`src/rtl/fc_layer_engine.sv`:
```
// fc_layer_engine
// Fully-connected layer engine. Each job runs N_CH channels. For each channel the
// engine loads N_IN signed activations over a ready/valid input, then computes N_OUT
// dot products with weights from an external 1-cycle-latency memory. It adds a
// per-neuron bias, rounds, applies optional ReLU and saturates to OUT_W bits. It
// packs PACK results per output word, first result in the MSBs.
//
// Ports:
//   clk, rst_n           clock, asynchronous active-low reset
//   start                single-cycle job start, honoured only when idle
//   in_valid/in_ready    activation input handshake (in_ready high only while loading)
//   in_data              signed activation
//   w_rd_en/w_addr       weight read strobe and address (j*N_IN+i)
//   w_data               signed weight, one cycle after w_rd_en
//   b_addr/b_data        bias address (neuron j) and signed bias, one cycle latency
//   out_valid/out_ready  packed result handshake
//   out_data             packed results, unused trailing slots are zero
//   busy                 job in progress
//   done                 one-cycle pulse after the final word is accepted
module fc_layer_engine #(
    parameter int IN_W    = 8,
    parameter int W_W     = 8,
    parameter int N_IN    = 64,
    parameter int N_OUT   = 2,
    parameter int N_CH    = 42,
    parameter int ACC_W   = 24,
    parameter int SHIFT   = 10,
    parameter int OUT_W   = 8,
    parameter int RELU_EN = 0,
    parameter int PACK    = 2,
    localparam int WA_W   = (N_IN * N_OUT > 1) ? $clog2(N_IN * N_OUT) : 1,
    localparam int BA_W   = (N_OUT > 1) ? $clog2(N_OUT) : 1
) (
    input  logic                     clk,
    input  logic                     rst_n,
    input  logic                     start,
    input  logic                     in_valid,
    output logic                     in_ready,
    input  logic signed [IN_W-1:0]   in_data,
    output logic                     w_rd_en,
    output logic [WA_W-1:0]          w_addr,
    input  logic signed [W_W-1:0]    w_data,
    output logic [BA_W-1:0]          b_addr,
    input  logic signed [W_W-1:0]    b_data,
    output logic                     out_valid,
    input  logic                     out_ready,
    output logic [PACK*OUT_W-1:0]    out_data,
    output logic                     busy,
    output logic                     done
);

    localparam int K_W = (N_IN > 1) ? $clog2(N_IN) : 1;
    localparam int M_W = $clog2(N_IN + 1);
    localparam int C_W = (N_CH > 1) ? $clog2(N_CH) : 1;
    localparam int S_W = (PACK > 1) ? $clog2(PACK) : 1;
    localparam int P_W = IN_W + W_W;

    // Half an LSB of the shifted result, added before the arithmetic shift so the
    // shift rounds half up instead of truncating toward minus infinity.
    localparam logic signed [ACC_W:0] ROUND =
        (SHIFT > 0) ? ((ACC_W+1)'(1) << ((SHIFT > 0) ? SHIFT - 1 : 0)) : '0;
    localparam logic signed [ACC_W:0] SAT_MAX =
        {{(ACC_W + 2 - OUT_W){1'b0}}, {(OUT_W - 1){1'b1}}};
    localparam logic signed [ACC_W:0] SAT_MIN = ~SAT_MAX;

    typedef enum logic [2:0] {
        S_IDLE,
        S_LOAD,
        S_MAC,
        S_BIAS,
        S_QUANT,
        S_EMIT,
        S_DONE
    } state_t;

    state_t                  state;
    logic signed [IN_W-1:0]  act_buf [N_IN];
    logic [K_W-1:0]          load_cnt;
    logic [M_W-1:0]          mac_cnt;
    logic [C_W-1:0]          c_cnt;
    logic [S_W-1:0]          slot;
    logic signed [ACC_W-1:0] acc;
    logic [PACK*OUT_W-1:0]   pack_reg;

    logic [K_W-1:0]          mac_idx;
    logic signed [P_W-1:0]   product;
    logic signed [ACC_W-1:0] product_ext;
    logic signed [ACC_W-1:0] bias_ext;
    logic signed [ACC_W:0]   rounded;
    logic signed [ACC_W:0]   shifted;
    logic signed [OUT_W-1:0] q_result;
    logic [PACK*OUT_W-1:0]   pack_next;
    logic                    last_j;
    logic                    last_c;
    logic                    emit_now;
    logic [WA_W-1:0]         next_base;

    // Datapath: the weight arriving in MAC cycle m belongs to the read issued in
    // cycle m-1, so it pairs with buffer entry m-1. The quantised result is
    // computed from the accumulator as it stands in QUANT.
    always_comb begin
        mac_idx     = (mac_cnt == '0) ? '0 : K_W'(mac_cnt - M_W'(1));
        product     = w_data * act_buf[mac_idx];
        product_ext = {{(ACC_W - P_W){product[P_W-1]}}, product};
        bias_ext    = {{(ACC_W - W_W){b_data[W_W-1]}}, b_data};
        rounded     = {acc[ACC_W-1], acc} + ROUND;
        shifted     = rounded >>> SHIFT;
        if (RELU_EN != 0 && shifted[ACC_W]) begin
            q_result = '0;
        end else if (shifted > SAT_MAX) begin
            q_result = SAT_MAX[OUT_W-1:0];
        end else if (shifted < SAT_MIN) begin
            q_result = SAT_MIN[OUT_W-1:0];
        end else begin
            q_result = shifted[OUT_W-1:0];
        end
        pack_next = pack_reg;
        for (int s = 0; s < PACK; s++) begin
            if (slot == S_W'(s)) begin
                pack_next[(PACK-1-s)*OUT_W +: OUT_W] = q_result;
            end
        end
        last_j    = (b_addr == BA_W'(N_OUT - 1));
        last_c    = (c_cnt == C_W'(N_CH - 1));
        emit_now  = (slot == S_W'(PACK - 1)) || (last_j && last_c);
        next_base = WA_W'((int'(b_addr) + 1) * N_IN);
    end

    // The activation buffer holds data only and needs no reset.
    always_ff @(posedge clk) begin
        if (state == S_LOAD && in_valid) begin
            act_buf[load_cnt] <= in_data;
        end
    end

    // Control FSM. b_addr doubles as the neuron index j. Leaving EMIT (or
    // QUANT when no word is due) picks the next neuron, the next channel or the
    // end of the job.
    always_ff @(posedge clk or negedge rst_n) begin
        if (!rst_n) begin
            state     <= S_IDLE;
            in_ready  <= 1'b0;
            w_rd_en   <= 1'b0;
            w_addr    <= '0;
            b_addr    <= '0;
            out_valid <= 1'b0;
            out_data  <= '0;
            busy      <= 1'b0;
            done      <= 1'b0;
            load_cnt  <= '0;
            mac_cnt   <= '0;
            c_cnt     <= '0;
            slot      <= '0;
            acc       <= '0;
            pack_reg  <= '0;
        end else begin
            done <= 1'b0;
            case (state)
                S_IDLE: begin
                    if (start) begin
                        state    <= S_LOAD;
                        busy     <= 1'b1;
                        in_ready <= 1'b1;
                        c_cnt    <= '0;
                        b_addr   <= '0;
                        load_cnt <= '0;
                        slot     <= '0;
                        pack_reg <= '0;
                    end
                end
                S_LOAD: begin
                    if (in_valid) begin
                        if (load_cnt == K_W'(N_IN - 1)) begin
                            in_ready <= 1'b0;
                            load_cnt <= '0;
                            mac_cnt  <= '0;
                            w_rd_en  <= 1'b1;
                            w_addr   <= '0;
                            state    <= S_MAC;
                        end else begin
                            load_cnt <= load_cnt + K_W'(1);
                        end
                    end
                end
                S_MAC: begin
                    mac_cnt <= mac_cnt + M_W'(1);
                    if (mac_cnt < M_W'(N_IN - 1)) begin
                        w_addr <= w_addr + WA_W'(1);
                    end else begin
                        w_rd_en <= 1'b0;
                    end
                    // The first product replaces whatever the previous neuron left.
                    if (mac_cnt == M_W'(1)) begin
                        acc <= product_ext;
                    end else if (mac_cnt != '0) begin
                        acc <= acc + product_ext;
                    end
                    if (mac_cnt == M_W'(N_IN)) begin
                        state <= S_BIAS;
                    end
                end
                S_BIAS: begin
                    acc   <= acc + bias_ext;
                    state <= S_QUANT;
                end
                S_QUANT: begin
                    if (emit_now) begin
                        out_data  <= pack_next;
                        out_valid <= 1'b1;
                        pack_reg  <= '0;
                        slot      <= '0;
                        state     <= S_EMIT;
                    end else begin
                        pack_reg <= pack_next;
                        slot     <= slot + S_W'(1);
                        if (!last_j) begin
                            b_addr  <= b_addr + BA_W'(1);
                            w_addr  <= next_base;
                            w_rd_en <= 1'b1;
                            mac_cnt <= '0;
                            state   <= S_MAC;
                        end else begin
                            b_addr   <= '0;
                            c_cnt    <= c_cnt + C_W'(1);
                            in_ready <= 1'b1;
                            load_cnt <= '0;
                            state    <= S_LOAD;
                        end
                    end
                end
                S_EMIT: begin
                    if (out_ready) begin
                        out_valid <= 1'b0;
                        if (!last_j) begin
                            b_addr  <= b_addr + BA_W'(1);
                            w_addr  <= next_base;
                            w_rd_en <= 1'b1;
                            mac_cnt <= '0;
                            state   <= S_MAC;
                        end else if (!last_c) begin
                            b_addr   <= '0;
                            c_cnt    <= c_cnt + C_W'(1);
                            in_ready <= 1'b1;
                            load_cnt <= '0;
                            state    <= S_LOAD;
                        end else begin
                            done  <= 1'b1;
                            busy  <= 1'b0;
                            state <= S_DONE;
                        end
                    end
                end
                S_DONE: begin
                    state <= S_IDLE;
                end
                default: begin
                    state <= S_IDLE;
                end
            endcase
        end
    end

endmodule

```
`config.mk`:
```
export PLATFORM = ihp-sg13g2
export DESIGN_NAME = fc_layer_engine
export DESIGN_NICKNAME = d
export VERILOG_FILES = /design/src/rtl/fc_layer_engine.sv
export SDC_FILE = /design/constraint.sdc
export NUM_CORES = 1
export LEC_CHECK = 0
export BUFFER_PORTS_ARGS = -buffer_cell sg13g2_buf_2
export CAP_MARGIN = 25
export CORE_MARGIN = 25
export CORE_UTILIZATION = 55
export CTS_CLUSTER_DIAMETER = 100
export DETAILED_ROUTE_END_ITERATION = 12
export GPL_TIMING_DRIVEN = 0
export PLACE_DENSITY = 0.83
export SYNTH_ARGS = -nofsm -noshare
export SYNTH_HDL_FRONTEND = slang
export SYNTH_SLANG_ARGS = --single-unit
```
`constraint.sdc`:
```
create_clock -name clk -period 9 [get_ports clk]
set_input_delay 0.9 -clock clk [delete_from_list [all_inputs] [get_ports clk]]
set_output_delay 0.9 -clock clk [all_outputs]
set_load 0.005 [all_outputs]
```
`ihp-sg13g2_excerpts/config.mk`:
```
# Some lines of ihp-sg13g2/config.mk
# A value set with ?= is a default, which the design's own settings replace.
export DONT_USE_CELLS += \
sg13g2_lgcp_1 \
sg13g2_sighold \
sg13g2_slgcp_1 \
sg13g2_dfrbp_2
export IO_PLACER_V ?= Metal2
export IO_PLACER_H ?= Metal3
export MIN_ROUTING_LAYER    ?= Metal2
export MAX_ROUTING_LAYER    ?= Metal5
```
`ihp-sg13g2_excerpts/tech.lef`:
```
# Some lines of ihp-sg13g2/lef/sg13g2_tech.lef
LAYER Metal2
  TYPE ROUTING ;
  DIRECTION VERTICAL ;
  PITCH 0.48 ;
  WIDTH 0.20 ;
END Metal2
LAYER Metal3
  TYPE ROUTING ;
  DIRECTION HORIZONTAL ;
  PITCH 0.42 ;
  WIDTH 0.20 ;
END Metal3
LAYER Metal4
  TYPE ROUTING ;
  DIRECTION VERTICAL ;
  PITCH 0.48 ;
  WIDTH 0.20 ;
END Metal4
LAYER Metal5
  TYPE ROUTING ;
  DIRECTION HORIZONTAL ;
  PITCH 0.42 ;
  WIDTH 0.20 ;
END Metal5
# Some lines of ihp-sg13g2/lef/sg13g2_stdcell.lef
SITE CoreSite
  CLASS CORE ;
  SIZE 0.48 BY 3.78 ;
END CoreSite
```
`ihp-sg13g2_excerpts/setRC.tcl`:
```
# Some lines of ihp-sg13g2/setRC.tcl
# kohm/um and pF/um, for estimates until the routed wires are extracted.
set_layer_rc -layer Metal2 -resistance 2.53519E-03 -capacitance 1.69121E-04
set_layer_rc -layer Metal3 -resistance 1.54329E-03 -capacitance 1.82832E-04
set_layer_rc -layer Metal4 -resistance 6.31424E-04 -capacitance 1.66454E-04
set_layer_rc -layer Metal5 -resistance 6.84051E-04 -capacitance 8.57431E-05
set_wire_rc -signal -resistance 2.07259E-03 -capacitance 1.73072E-04
set_wire_rc -clock -resistance 2.48603E-03 -capacitance 1.44812E-04
```
`ihp-sg13g2_excerpts/cells.lib`:
```
/* An excerpt, not the whole library; the values are those that the flow read. Cells: for some kinds
   of gate, the type with the most instances after synthesis of the first run. Some cells of the
   worst setup path after synthesis of the first run are included. Some of that path's arcs have
   their delay table, with only the index points near the path's slews and loads. Where several
   tables fit an arc's edges, the slowest sets its delay; tables that set no delay on this path are
   left out. Further tables are examples, with their first few index points only. Other cells,
   attributes and tables are omitted. */
/* ihp-sg13g2/lib/sg13g2_stdcell_typ_1p20V_25C.lib */
library (sg13g2_stdcell_typ_1p20V_25C) {
  delay_model : table_lookup;
  capacitive_load_unit (1,pf);
  leakage_power_unit : "1pW";
  time_unit : "1ns";
  voltage_unit : "1V";
  nom_temperature : 25;
  nom_voltage : 1.2;
  operating_conditions (sg13g2_stdcell_typ_1p20V_25C) {
    process : 1;
    temperature : 25;
    voltage : 1.2;
  }
  lu_table_template (TIMING_DELAY_7x7ds1) {
    variable_1 : input_net_transition;
    variable_2 : total_output_net_capacitance;
  }
  power_lut_template (passive_POWER_7x1ds1) {
    variable_1 : input_transition_time;
  }
  cell (sg13g2_a221oi_1) {
    area : 14.5152;
    pin (Y) {
      direction : "output";
      function : "!((A1*A2)+(B1*B2)+C1)";
      max_capacitance : 0.3;
      timing () {
        related_pin : "A2";
        timing_sense : negative_unate;
        timing_type : combinational;
        when : "(A1 * !B1 * !B2 * !C1)";
        cell_fall (TIMING_DELAY_7x7ds1) {
          index_1 ("0.0966, 0.174");
          index_2 ("0.001, 0.0234");
          values ( \
            "0.0883934, 0.192661", \
            "0.112074, 0.226075" \
          );
        }
      }
    }
    pin (A1) {
      direction : "input";
      capacitance : 0.00296655;
    }
    pin (A2) {
      direction : "input";
      capacitance : 0.00300247;
    }
    pin (B1) {
      direction : "input";
      capacitance : 0.00292453;
    }
    pin (B2) {
      direction : "input";
      capacitance : 0.00302059;
    }
    pin (C1) {
      direction : "input";
      capacitance : 0.0028559;
    }
  }
  cell (sg13g2_and2_1) {
    area : 9.072;
    pin (X) {
      direction : "output";
      function : "(A*B)";
      max_capacitance : 0.3;
      timing () {
        related_pin : "B";
        timing_sense : positive_unate;
        timing_type : combinational;
        cell_rise (TIMING_DELAY_7x7ds1) {
          index_1 ("0.0186, 0.0966");
          index_2 ("0.001, 0.0234");
          values ( \
            "0.0708644, 0.139707", \
            "0.101782, 0.171414" \
          );
        }
      }
    }
    pin (A) {
      direction : "input";
      capacitance : 0.00254256;
    }
    pin (B) {
      direction : "input";
      capacitance : 0.00253612;
    }
  }
  cell (sg13g2_buf_1) {
    area : 7.2576;
    cell_leakage_power : 110.317;
    pin (X) {
      direction : "output";
      function : "A";
      max_capacitance : 0.3;
    }
    pin (A) {
      direction : "input";
      capacitance : 0.00226339;
    }
  }
  cell (sg13g2_buf_8) {
    area : 23.5872;
    pin (X) {
      direction : "output";
      function : "A";
      max_capacitance : 2.4;
      timing () {
        related_pin : "A";
        timing_sense : positive_unate;
        timing_type : combinational;
        cell_fall (TIMING_DELAY_7x7ds1) {
          index_1 ("0.0186, 0.0966");
          index_2 ("0.001, 0.1872, 0.312");
          values ( \
            "0.0630408, 0.128584, 0.164302", \
            "0.100198, 0.166951, 0.202729" \
          );
        }
      }
    }
    pin (A) {
      direction : "input";
      capacitance : 0.00856578;
    }
  }
  cell (sg13g2_dfrbpq_1) {
    area : 48.9888;
    cell_leakage_power : 510.516;
    pin (Q) {
      direction : "output";
      function : "IQ";
      max_capacitance : 0.3;
    }
    pin (CLK) {
      direction : "input";
      capacitance : 0.00276968;
      internal_power () {
        rise_power (passive_POWER_7x1ds1) {
          index_1 ("0.0186, 0.0966, 0.174");
          values ( \
            "0.0110468, 0.0106605, 0.0106869" \
          );
        }
      }
    }
    pin (D) {
      direction : "input";
      capacitance : 0.00141962;
    }
    pin (RESET_B) {
      direction : "input";
      capacitance : 0.00508666;
    }
    ff (IQ,IQN) {
      clear : "RESET_B'";
      clocked_on : "CLK";
      next_state : "D";
    }
  }
  cell (sg13g2_mux2_1) {
    area : 18.144;
    cell_leakage_power : 246.339;
    pin (X) {
      direction : "output";
      function : "(!S*A0)+(S*A1)";
      max_capacitance : 0.3;
      timing () {
        related_pin : "S";
        timing_sense : negative_unate;
        timing_type : combinational;
        when : "(A0 * !A1)";
        cell_fall (TIMING_DELAY_7x7ds1) {
          index_1 ("0.0186, 0.0966");
          index_2 ("0.001, 0.0234");
          values ( \
            "0.138607, 0.204684", \
            "0.171992, 0.237997" \
          );
        }
      }
    }
    pin (A0) {
      direction : "input";
      capacitance : 0.00278055;
    }
    pin (A1) {
      direction : "input";
      capacitance : 0.00288461;
    }
    pin (S) {
      direction : "input";
      capacitance : 0.00505031;
    }
  }
  cell (sg13g2_nand2_1) {
    area : 7.2576;
    cell_leakage_power : 81.2456;
    pin (Y) {
      direction : "output";
      function : "!(A*B)";
      max_capacitance : 0.3;
    }
    pin (A) {
      direction : "input";
      capacitance : 0.00288593;
    }
    pin (B) {
      direction : "input";
      capacitance : 0.00297812;
    }
  }
  cell (sg13g2_nand3_1) {
    area : 9.072;
    pin (Y) {
      direction : "output";
      function : "!(A*B*C)";
      max_capacitance : 0.3;
      timing () {
        related_pin : "C";
        timing_sense : negative_unate;
        timing_type : combinational;
        cell_fall (TIMING_DELAY_7x7ds1) {
          index_1 ("0.0186, 0.0966");
          index_2 ("0.001, 0.0234");
          values ( \
            "0.0571511, 0.192513", \
            "0.0828929, 0.223763" \
          );
        }
      }
    }
    pin (A) {
      direction : "input";
      capacitance : 0.00287977;
    }
    pin (B) {
      direction : "input";
      capacitance : 0.00300949;
    }
    pin (C) {
      direction : "input";
      capacitance : 0.00297917;
    }
  }
  cell (sg13g2_nor4_2) {
    area : 21.7728;
    pin (Y) {
      direction : "output";
      function : "!(A+B+C+D)";
      max_capacitance : 0.6;
      timing () {
        related_pin : "A";
        timing_sense : negative_unate;
        timing_type : combinational;
        cell_rise (TIMING_DELAY_7x7ds1) {
          index_1 ("0.0186, 0.0966");
          index_2 ("0.001, 0.0468, 0.078");
          values ( \
            "0.111204, 0.386114, 0.570494", \
            "0.13666, 0.41212, 0.597162" \
          );
        }
      }
    }
    pin (A) {
      direction : "input";
      capacitance : 0.00575888;
    }
    pin (B) {
      direction : "input";
      capacitance : 0.00571716;
    }
    pin (C) {
      direction : "input";
      capacitance : 0.00567206;
    }
    pin (D) {
      direction : "input";
      capacitance : 0.00553397;
    }
  }
  cell (sg13g2_o21ai_1) {
    area : 9.072;
    cell_leakage_power : 126.64;
    pin (Y) {
      direction : "output";
      function : "!((A1+A2)*B1)";
      max_capacitance : 0.3;
    }
    pin (A1) {
      direction : "input";
      capacitance : 0.00337155;
    }
    pin (A2) {
      direction : "input";
      capacitance : 0.0033406;
    }
    pin (B1) {
      direction : "input";
      capacitance : 0.00320963;
    }
  }
}
```
Word level (Yosys, flattened, before mapping)
Memory sizes are Yosys's and may differ from the RTL's.
Cells that the tools add are included.
{ "totals": {"register_bits": 92, "ramBits": 512, "out_inout_bits": 29, "n_memories": 1} }
{ "classes": {"add_sub_neg": 11, "multipliers": 1, "order_cmp": 3, "n_eq_ne": 23, "muxes": 84, "n_reduce_logical": 26} }
{ "mem_list": {"columns": ["memory", "words", "word_bits", "rd", "rd_clocked_by_memory_dff", "write_ports", "line_no", "text"], "rows": [
  ["act_buf", 64, 8, 1, 0, 1, "77", "logic signed [IN_W-1:0] act_buf [N_IN];"]
]} }
{ "op_table": {"columns": ["operator", "n"], "rows": [
  ["$mux 6", 14],
  ["$mux 7", 9],
  ["$pmux 7 s4", 2],
  ["$mux 24", 2],
  ["$pmux 24 s2", 1],
  ["$mux 16", 2],
  ["$mux 8", 4],
  ["$pmux 16 s2", 1],
  ["$mux 1", 31],
  ["$add 24x11->25 const B", 1],
  ["$add 24x16->24", 1],
  ["$add 24x8->24", 1],
  ["$mux 3", 8],
  ["$ne 2x2->1 const B", 12],
  ["$pmux 6 s4", 1],
  ["$pmux 3 s6", 1],
  ["$pmux 6 s3", 1],
  ["$mul 8x8->16", 1],
  ["$gt 15x8->1 const B", 1],
  ["$lt 15x8->1 const B", 1],
  ["$reduce_and 5->1", 3],
  ["$add 7x1->7 const B", 2],
  ["$add 6x1->6 const B", 2],
  ["$eq 6x6->1 const B", 2],
  ["other kinds (29)", 44]
]} }

Logic depth before layout (Yosys ltp)
Gate-level depths: netlist of the first run.
An unclocked memory read counts as a cell.
{ "depth": {"word_depth": 8, "mapped_depth": 41, "ltp_nobuf": 28} }

Least setup slack after synthesis of the first run
OpenSTA, ideal clock, no wires.
{ "synth_timing": {"path_kind": "register to register", "start": "register mac_cnt[1]", "end": "register acc[22]", "arrival_ns": 4.656, "slack_ns": 4.216, "path_stages_with_launch": 40, "synth_period_minus_slack_ns": 4.784, "path_cell_list": "dfrbpq_1 buf_8 o21ai_1 buf_4 and2_1 buf_8 buf_8 buf_8 mux2_1 o21ai_1 a21oi_1 nor4_2 a21oi_2 xnor2_1 xor2_1 and2_1 buf_1 xnor2_1 [... 4 more ...] or4_1 a22oi_1 o21ai_1 a21o_1 buf_2 a21o_1 buf_2 a221oi_1 o21ai_1 xor2_1 a221oi_1 buf_2 nor3_1 buf_2 nand3_1 mux2_1 nand4_1 o21ai_1"} }
{ "synth_via": {"elab_chain_len": 8, "word_cells_on_any_way": 13} }
{ "synth_lines": {"columns": ["item", "line_no", "text"], "rows": [
  ["from (decl)", "79", "logic [M_W-1:0] mac_cnt;"],
  ["from (signal assigned)", "186", "mac_cnt <= mac_cnt + M_W'(1);"],
  ["$sub 6x1->6 or $logic_not 7->1 (tied branches)", "102", "mac_idx = (mac_cnt == '0) ? '0 : K_W'(mac_cnt - M_W'(1));"],
  ["$mux 6", "102", null],
  ["$mem_v2 64x8", null, null],
  ["$mul 8x8->16", "103", "product = w_data * act_buf[mac_idx];"],
  ["$add 24x16->24", "196", "acc <= acc + product_ext;"],
  ["$mux 24", "195", "end else if (mac_cnt != '0) begin"],
  ["$mux 24", "193", "if (mac_cnt == M_W'(1)) begin"],
  ["$pmux 24 s2", "158", "case (state)"],
  ["to (signal assigned)", "194", "acc <= product_ext;"],
  ["to (signal assigned)", "196", null],
  ["to (signal assigned)", "203", "acc <= acc + bias_ext;"],
  ["to (decl)", "82", "logic signed [ACC_W-1:0] acc;"]
]} }
Several ways; a longest one is shown, not always the timed one. The select of a mux whose other input is x is not followed.
A chain may end at the register's enable or synchronous reset.

Worst setup path in the final report of the first run
{ "layout_timing": {"start": "register mac_cnt[2]", "end": "register acc[19]"} }
The elaborated chain is that of the path after synthesis.

The excerpt's cells in the synthesized netlist of the first run
{ "synth_cell_usage": {"columns": ["cell", "n", "total_area_um2"], "rows": [
  ["mux2_1", 631, 11448.9],
  ["dfrbpq_1", 604, 29589.2],
  ["o21ai_1", 341, 3093.6],
  ["buf_1", 321, 2329.7],
  ["nand2_1", 302, 2191.8],
  ["nand3_1", 100, 907.2],
  ["a221oi_1", 76, 1103.2],
  ["and2_1", 57, 517.1],
  ["buf_8", 31, 731.2],
  ["nor4_2", 7, 152.4],
  ["other types (31)", 1398, 14113.7],
  ["all cells", 3868, 66177.9]
]} }

Slew, load and delay along the worst setup path after synthesis of the first run
OpenSTA, ideal clock, no wires.
{ "synth_launch": {"path_kind": "register to register", "launch_clk_at_ns": 0.0000} }
{ "synth_path_arcs": {"columns": ["cell", "pins", "edge_in_out", "input_transition_ns", "fanout", "output_load_pF", "arc_delay_ns", "out_arrival_ns"], "rows": [
  ["dfrbpq_1", "CLK to Q", "rise to fall", 0.0000, 1, 0.0084, 0.1635, 0.1635],
  ["buf_8", "A to X", "fall to fall", 0.0358, 6, 0.0258, 0.0800, 0.2434],
  ["o21ai_1", "A1 to Y", "fall to rise", 0.0258, 1, 0.0039, 0.0895, 0.3330],
  ["buf_4", "A to X", "rise to rise", 0.0762, 8, 0.0231, 0.1199, 0.4528],
  ["and2_1", "B to X", "rise to rise", 0.0421, 1, 0.0087, 0.1040, 0.5568],
  ["buf_8", "A to X", "rise to rise", 0.0489, 3, 0.0225, 0.0790, 0.6358],
  ["buf_8", "A to X", "rise to rise", 0.0261, 10, 0.0563, 0.0812, 0.7170],
  ["buf_8", "A to X", "rise to rise", 0.0414, 10, 0.0490, 0.0858, 0.8028],
  ["mux2_1", "S to X", "rise to fall", 0.0385, 1, 0.0032, 0.1535, 0.9563],
  ["o21ai_1", "A2 to Y", "fall to rise", 0.0358, 1, 0.0031, 0.0799, 1.0361],
  ["a21oi_1", "A2 to Y", "rise to fall", 0.0700, 1, 0.0058, 0.0843, 1.1204],
  ["nor4_2", "A to Y", "fall to rise", 0.0620, 5, 0.0212, 0.2465, 1.3670],
  ["[... 16 more ...]", null, null, null, null, null, null, null],
  ["buf_2", "A to X", "fall to fall", 0.0267, 3, 0.0116, 0.0790, 3.3770],
  ["a221oi_1", "B2 to Y", "fall to rise", 0.0313, 1, 0.0035, 0.1346, 3.5116],
  ["o21ai_1", "A2 to Y", "rise to fall", 0.1143, 2, 0.0085, 0.1024, 3.6139],
  ["xor2_1", "A to X", "fall to rise", 0.0782, 3, 0.0145, 0.1619, 3.7758],
  ["a221oi_1", "A2 to Y", "rise to fall", 0.1514, 1, 0.0026, 0.1130, 3.8888],
  ["buf_2", "A to X", "fall to fall", 0.0868, 5, 0.0168, 0.1143, 4.0031],
  ["nor3_1", "C to Y", "fall to rise", 0.0404, 1, 0.0027, 0.0769, 4.0801],
  ["buf_2", "A to X", "rise to rise", 0.0776, 6, 0.0201, 0.1140, 4.1941],
  ["nand3_1", "C to Y", "rise to fall", 0.0539, 2, 0.0080, 0.1122, 4.3063],
  ["mux2_1", "S to X", "fall to rise", 0.1054, 1, 0.0031, 0.1577, 4.4640],
  ["nand4_1", "B to Y", "rise to fall", 0.0325, 1, 0.0033, 0.0941, 4.5581],
  ["o21ai_1", "A1 to Y", "fall to rise", 0.0968, 1, 0.0014, 0.0984, 4.6564]
]} }
{ "synth_path_end": {"arrival_ns": 4.6564, "required_ns": 8.8721, "slack_ns": 4.2157} }

==> results of run 1 <==
[metrics by stage]
stage,utilization (%),hold slack (ns),instance area [µm²]
floorplan,-,0.251,69900
global placement,59.0,0.262,70200
detailed placement,60.5,0.261,72100
CTS,64.2,0.270,76500
global route,64.2,0.283,76500
finish,64.2,0.275,76500
[metal layers]
metal	part of all wire, %	global-route usage, %
Metal4	13	3.46
Metal3	43	23.8
Metal2	42	33.2
Metal5	2.1	0.654
[final timing paths]
| kind | start | to | slack [ns] |
|---|---|---|---|
| worst max-delay path | mac_cnt[2]$_DFFE_PN0P_ | acc[19]$_DFFE_PN0P_ | 0.93 |
| worst min-delay path | pack_reg[7]$_DFFE_PN0P_ | pack_reg[7]$_DFFE_PN0P_ | 0.27 |
| worst max register to register | mac_cnt[2]$_DFFE_PN0P_ | acc[19]$_DFFE_PN0P_ | 0.93 |
| worst min register to register | pack_reg[7]$_DFFE_PN0P_ | pack_reg[7]$_DFFE_PN0P_ | 0.27 |
| max in group asynchronous | rst_n | c_cnt[1]$_DFFE_PN0P_ | 7.19 |
| min in group asynchronous | rst_n | w_addr[6]$_DFFE_PN0P_ | 0.88 |
[final cells by class]
class | instances | area, µm²
buffer | 464 | 4360
clock buffer | 97 | 4400
clock inverter | 1 | 10.9
fill | 5620 | 42600
inverter | 118 | 650
multi-input combinational | 2681 | 31600
sequential | 604 | 29600
tie | 512 | 3720
timing repair buffer | 291 | 2180
[cell usage after synthesis (4+ instances only)]
master	count
mux2_1	631
dfrbpq_1	604
o21ai_1	341
buf_1	321
nand2_1	302
a21oi_1	237
nor2_1	200
xnor2_1	117
inv_1	114
a22oi_1	109
nand3_1	100
nand2b_1	96
a221oi_1	76
buf_2	66
nor3_1	65
and2_1	57
nor2b_1	56
a21o_1	50
buf_4	45
xor2_1	44
nand4_1	39
buf_8	31
or2_1	26
nor4_1	25
nand3b_1	20
or4_1	18
and3_1	17
or3_1	13
nor4_2	7
a21oi_2	6
and4_1	6
mux4_1	6
nand2_2	6
and3_2	4
inv_2	4
nor2_2	4
[cell families (layout without fill, tap and decap cells)]
logic type                count (synthesis)  count (layout)  share of synthesized area [%]
AOI/OAI and AO/OA                       819             819                           12.5
and+or+nand+nor                        1064            1064                           14.1
muxes                                   637             637                           17.6
DFF                                     604             604                           44.7
buffers and inverters                   582             971                           7.57
other                                     1             512                         0.0110
xor gates and xnor gates                161             161                           3.53
[cells in the final DEF, fill, tap and decap left out, drive strengths merged, types with 44 or more instances in the layout]
cell type,count
nor2b,57
o21ai,341
a21oi,243
nand3,100
a22oi,109
nor2,204
nand2b,97
xnor2,117
xor2,44
buf,852
tiehi,512
mux2,631
nor3,66
dfrbpq,604
a21o,50
and2,57
a221oi,76
nand2,308
inv,119
[critical path, delay by kind of cell, from the launching register on]
family / cells / cell delay (ns)
flops: 1 / 0.25
xor+xnor: 4 / 1.01
simple gates: 10 / 1.89
mux: 1 / 0.22
compound gates: 12 / 1.75
buf+inv: 16 / 2.87
==> run_results.csv, run 1 <==
group,metric,value,unit
placed_design,placedCellCount,4670,
run_status,violations,"fanout limit",
timing,finalClockSkew,0.0144,ns
floorplan,tapCellCount,0,
layout,nets,4794,
floorplan,fp.dieW,397,µm
synth,yosysWarningCount,1,
clock_network,cts-hold-fix-buffers,0,
layout,top_register,"act_buf",
run_status,status,"finished, violations left",
min_path,hold_depth,2,
layout,layoutNonFillerInstCount,4768,
placed_design,hpwl,147000,µm
drt,vias,33400,
floorplan,fp.dieArea,0.158,mm²
floorplan,row_count,91,
drt,drc,0,
critical_path,crit_arrival,8.30,ns
synth,yosys_most_used_dff,"dfrbpq_1",
drt,wl_metal4,24200,µm
layout,num_antenna_cells,0,
drt,wl,188000,µm
critical_path,required,9.22,ns
critical_path,critPathMaxFanout,8,
synth,synthCells,3868,
min_path,hold_path_class,"flop to flop",
layout,area_growth,15.6,%
timing,min_period,8.07,ns
timing,drv_fanout,1,
run,maxCapViolCount,0,
grt,grt_pass1_wl,265000,µm
synth,post-synth-top-area-fraction,44.7,%
grt,antenna_found_initial,0,
drt,wire_per_inst,39.3,µm
drt,drtPass1Iterations,5,
critical_path,cpPeakStageDelay,0.67,ns
synth,synth_seq_cells,604,
critical_path,start_kind,"flop",
critical_path,r2r_cells,43,
drt,final_antenna_net_count,0,
timing,finalHoldViolations,0,
timing,tns,0,ns
synth,yosysSeqAreaShare,44.7,%
clock_network,numCtsBuffers,93,
timing,setup_viol,0,
synth,synth_cell_types,41,
layout,top_regs,"act_buf (512), acc (24)",
synth,synthesis.area,0.0662,mm²
synth,syn_area_per_cell,17.1,µm²
timing,rsz0062_at_grt,"false",
timing,timing.final.ws_setup,0.927,ns
critical_path,worstSetupEndpointType,"flop",
floorplan,chipHeight,397,µm
placed_design,io_buffers,39,
timing,fmax,124,MHz
drt,metal2_length,78700,µm
critical_path,worst-setup-path-type,"flop to flop",
layout,drive_gt1_share,6.59,%
clock_network,root_buffer,"buf_16",
synth,synth.area.top_cells,"dfrbpq_1, mux2_1, o21ai_1, buf_1, nand2_1",
clock_network,cts_buffer_depth,3,
clock_network,clkLatencyLatePin,0.34,ns
placed_design,gp_routability_congestion,0.641,
clock_network,cts.clk_slew.worst_paths,0.02,ns
timing,slew_headroom,52.4,%
timing,worst_slew_pin_slew,1.19,ns
grt,grt_overflow_total,0,
grt,grt_util_all_layers,15.0,%
synth,yosysTopAreaCell,"dfrbpq_1",
critical_path,slowest_stage,"nor4_1",
grt,grt_max_degree,17,
layout,largest_reg_flops,512,
floorplan,ios,58,
timing,maxSlewViolCount,0,
floorplan,start_util,55.6,%
clock_network,clock-sinks,604,
placed_design,dp_slack,1.14,ns
clock_network,cts_resized,0,
drt,wl_metal3,80700,µm
clock_network,post-cts-setup-buffer-count,0,
grt,grt_pass1_vias,31700,
timing,period_share,89.7,%
drt,via_per_inst,7.01,
clock_network,htreeDepth,4,
drt,drt_iter0_drc,3608,
clock_network,cts_tree,"built",
floorplan,core-area,0.119,mm²
Power of run 1 is left out: the tool's default activity adds up to more than one toggle a clock period on the data nets, which glitch-free logic cannot reach.
==> run 2: changes to the inputs <==
Settings changed: ABC_AREA from default to 1.
Clock period 9 ns to 10 ns, I/O delays scaled along.
==> run 2 against run 1 <==
Effect of this change: the flow still finishes with violations (fanout limit); fmax increased by 8.8%; final cell count rose by 15%; global-route usage rose by 1.0 points; via count grew 6.3%; routed wire length grew 3.3%; worst hold slack gained 0.0078 ns; highest routed layer unchanged.
==> run_results.csv, run 2 <==
group,metric,value,unit
run_status,status,"finished, violations left",
run_status,violations,"fanout limit",
floorplan,fp.dieW,393,µm
timing,worst_slew_pin_slew,0.598,ns
layout,final_cell_mix,"nand2_1, o21ai_1, dfrbpq_1",
timing,fmax,135,MHz
clock_network,clock-sinks,604,
clock_network,htreeDepth,4,
floorplan,core-area,0.116,mm²
synth,synthCells,4536,
critical_path,cp_num_cells,55,
critical_path,crit_family,"simple AND/OR/NAND/NOR gates",
critical_path,timing.rr.start,"mac_cnt[0]$_DFFE_PN0P_",
drt,drc,0,
drt,drtPass1Iterations,5,
floorplan,start_util,55.5,%
clock_network,clkLatencyLatePin,0.34,ns
layout,multi_input_area,0.0292,mm²
layout,top_regs,"act_buf (512), acc (24)",
drt,final_antenna_net_count,0,
critical_path,worst-setup-path-type,"flop to flop",
clock_network,numCtsBuffers,94,
timing,min_period,7.42,ns
synth,yosysWarningCount,1,
grt,grt_max_degree,17,
critical_path,r2r_slack,2.58,ns
clock_network,cts.clk_slew.worst_paths,0.03,ns
synth,synth_common_cells,"nand2_1, o21ai_1, dfrbpq_1",
grt,antenna_found_initial,0,
clock_network,cts_resized,0,
critical_path,start_kind,"flop",
clock_network,root_buffer,"buf_16",
synth,syn_area_per_cell,14.2,µm²
synth,synth_cell_types,36,
timing,drv_fanout,1,
timing,maxSlewViolCount,0,
grt,grt_pass1_wl,272000,µm
critical_path,worstSetupEndpointType,"flop",
drt,vias,35500,
synth,synth_seq_cells,604,
drt,metal2_length,77400,µm
synth,synthesis.area,0.0645,mm²
run,maxCapViolCount,0,
drt,via_per_inst,6.49,
grt,grt_pass1_vias,32700,
layout,largest_reg_flops,512,
critical_path,critPathMaxFanout,8,
layout,num_antenna_cells,0,
floorplan,fp.dieArea,0.154,mm²
clock_network,cts_tree,"built",
critical_path,critPathBufInv,13,
timing,tns,0,ns
floorplan,chipHeight,393,µm
layout,seq_area,0.0296,mm²
critical_path,cpPeakStageDelay,0.45,ns
timing,finalHoldViolations,0,
critical_path,crit_arrival,7.64,ns
drt,wl,194000,µm
synth,yosysSeqAreaShare,45.9,%
drt,drt_iter0_drc,3385,
drt,wl_metal3,81000,µm
min_path,hold_path_class,"flop to flop",
placed_design,gp_routability_congestion,0.555,
synth,post-synth-top-area-fraction,45.9,%
layout,num-fill-cells,5799,
floorplan,tapCellCount,0,
critical_path,r2r_cells,55,
drt,wire_per_inst,35.4,µm
clock_network,cts_buffer_depth,3,
synth,yosysTopAreaCell,"dfrbpq_1",
critical_path,slowest_stage,"buf_1",
drt,wl_metal4,30700,µm
grt,grt_util_all_layers,16.0,%
critical_path,crit_end,"acc[23]$_DFFE_PN0P_",
timing,period_share,74.2,%
critical_path,cp_common_cell,"nand2_2",
synth,synth.area.top_cells,"dfrbpq_1, nand2_1, o21ai_1, nand3_1, nand2b_1",
floorplan,ios,58,
floorplan,row_count,90,
layout,drive_gt1_share,7.38,%
placed_design,hpwl,149000,µm
clock_network,post-cts-setup-buffer-count,0,
layout,area_growth,16.5,%
clock_network,cts-hold-fix-buffers,0,
timing,slew_headroom,76.1,%
layout,top_register,"act_buf",
timing,setup_viol,0,
layout,nets,5497,
synth,yosys_most_used_dff,"dfrbpq_1",
critical_path,startpoint,"mac_cnt[0]$_DFFE_PN0P_",
layout,final_common_cell,"nand2_1",
critical_path,r2r_end,"acc[23]$_DFFE_PN0P_",
placed_design,io_buffers,48,
grt,grt_overflow_total,0,
timing,rsz0062_at_grt,"false",
timing,finalClockSkew,0.00963,ns
drt,topRoutingLayerUsed,"Metal5",
critical_path,required,10.22,ns
synth,yosysMostFrequentCell,"nand2_1",
-- run 2: cell types whose count changed after synthesis, moves of 73 or more --
cell      previous run  this run
a221oi_1            76         3
a22oi_1            109        32
inv_1              114       210
mux2_1             631         1
nand2_1            302       922
nand2b_1            96       410
nand3_1            100       428
nor2_1             200       298
o21ai_1            341       665
-- run 2: worst min path at each step --
stage | slack (ns) | cells after the start | from | end
floorplan | 0.26 | 1 | pack_reg[4]$_DFFE_PN0P_ | pack_reg[4]$_DFFE_PN0P_
global placement | 0.27 | 1 | pack_reg[4]$_DFFE_PN0P_ | pack_reg[4]$_DFFE_PN0P_
detailed placement | 0.27 | 1 | pack_reg[4]$_DFFE_PN0P_ | pack_reg[4]$_DFFE_PN0P_
CTS | 0.28 | 1 | pack_reg[4]$_DFFE_PN0P_ | pack_reg[4]$_DFFE_PN0P_
global route | 0.29 | 1 | pack_reg[4]$_DFFE_PN0P_ | pack_reg[4]$_DFFE_PN0P_
finish | 0.28 | 1 | pack_reg[4]$_DFFE_PN0P_ | pack_reg[4]$_DFFE_PN0P_
-- run 2: area by class of cell --
| class | count | area share (%) |
|---|---|---|
| Clock inverter | 3 | 0.0314 |
| Sequential cell | 604 | 39.4 |
| Clock buffer | 98 | 5.91 |
| Tie cell | 512 | 4.94 |
| Buffer | 392 | 6.04 |
| Inverter | 219 | 1.63 |
| Timing Repair Buffer | 325 | 3.25 |
| Multi-Input combinational cell | 3320 | 38.8 |
-- run 2: cell families after synthesis --
logic type | count (synthesis) | synth area share [%]
AOI/OAI and AO/OA | 906 | 13.0
xor gates and xnor gates | 148 | 3.33
buffers and inverters | 611 | 8.93
DFF | 604 | 45.9
muxes | 1 | 0.0281
other | 1 | 0.0112
and+or+nand+nor | 2265 | 28.9
-- run 2: layer usage --
layer / global-route usage (%) / vias to the layer above
Metal5: 0.828 / -
Metal1: - / 16600
Metal2: 34.7 / 15900
Metal3: 24.9 / 2713
Metal4: 4.92 / 323
-- run 2: metrics by stage --
step	hold slack [ns]	std cells	worst slack (ns)	instance area (µm²)	util [%]
after floorplan	0.257	5047	5.61	68200	-
after global placement	0.268	5095	4.43	68700	59.1
after CTS	0.281	5473	2.85	75200	64.6
after global routing	0.286	5473	2.19	75200	64.6
after detailed placement	0.273	5372	2.83	70700	60.8
final	0.282	5473	2.58	75200	64.6
Power of run 2 is left out for the same reason.
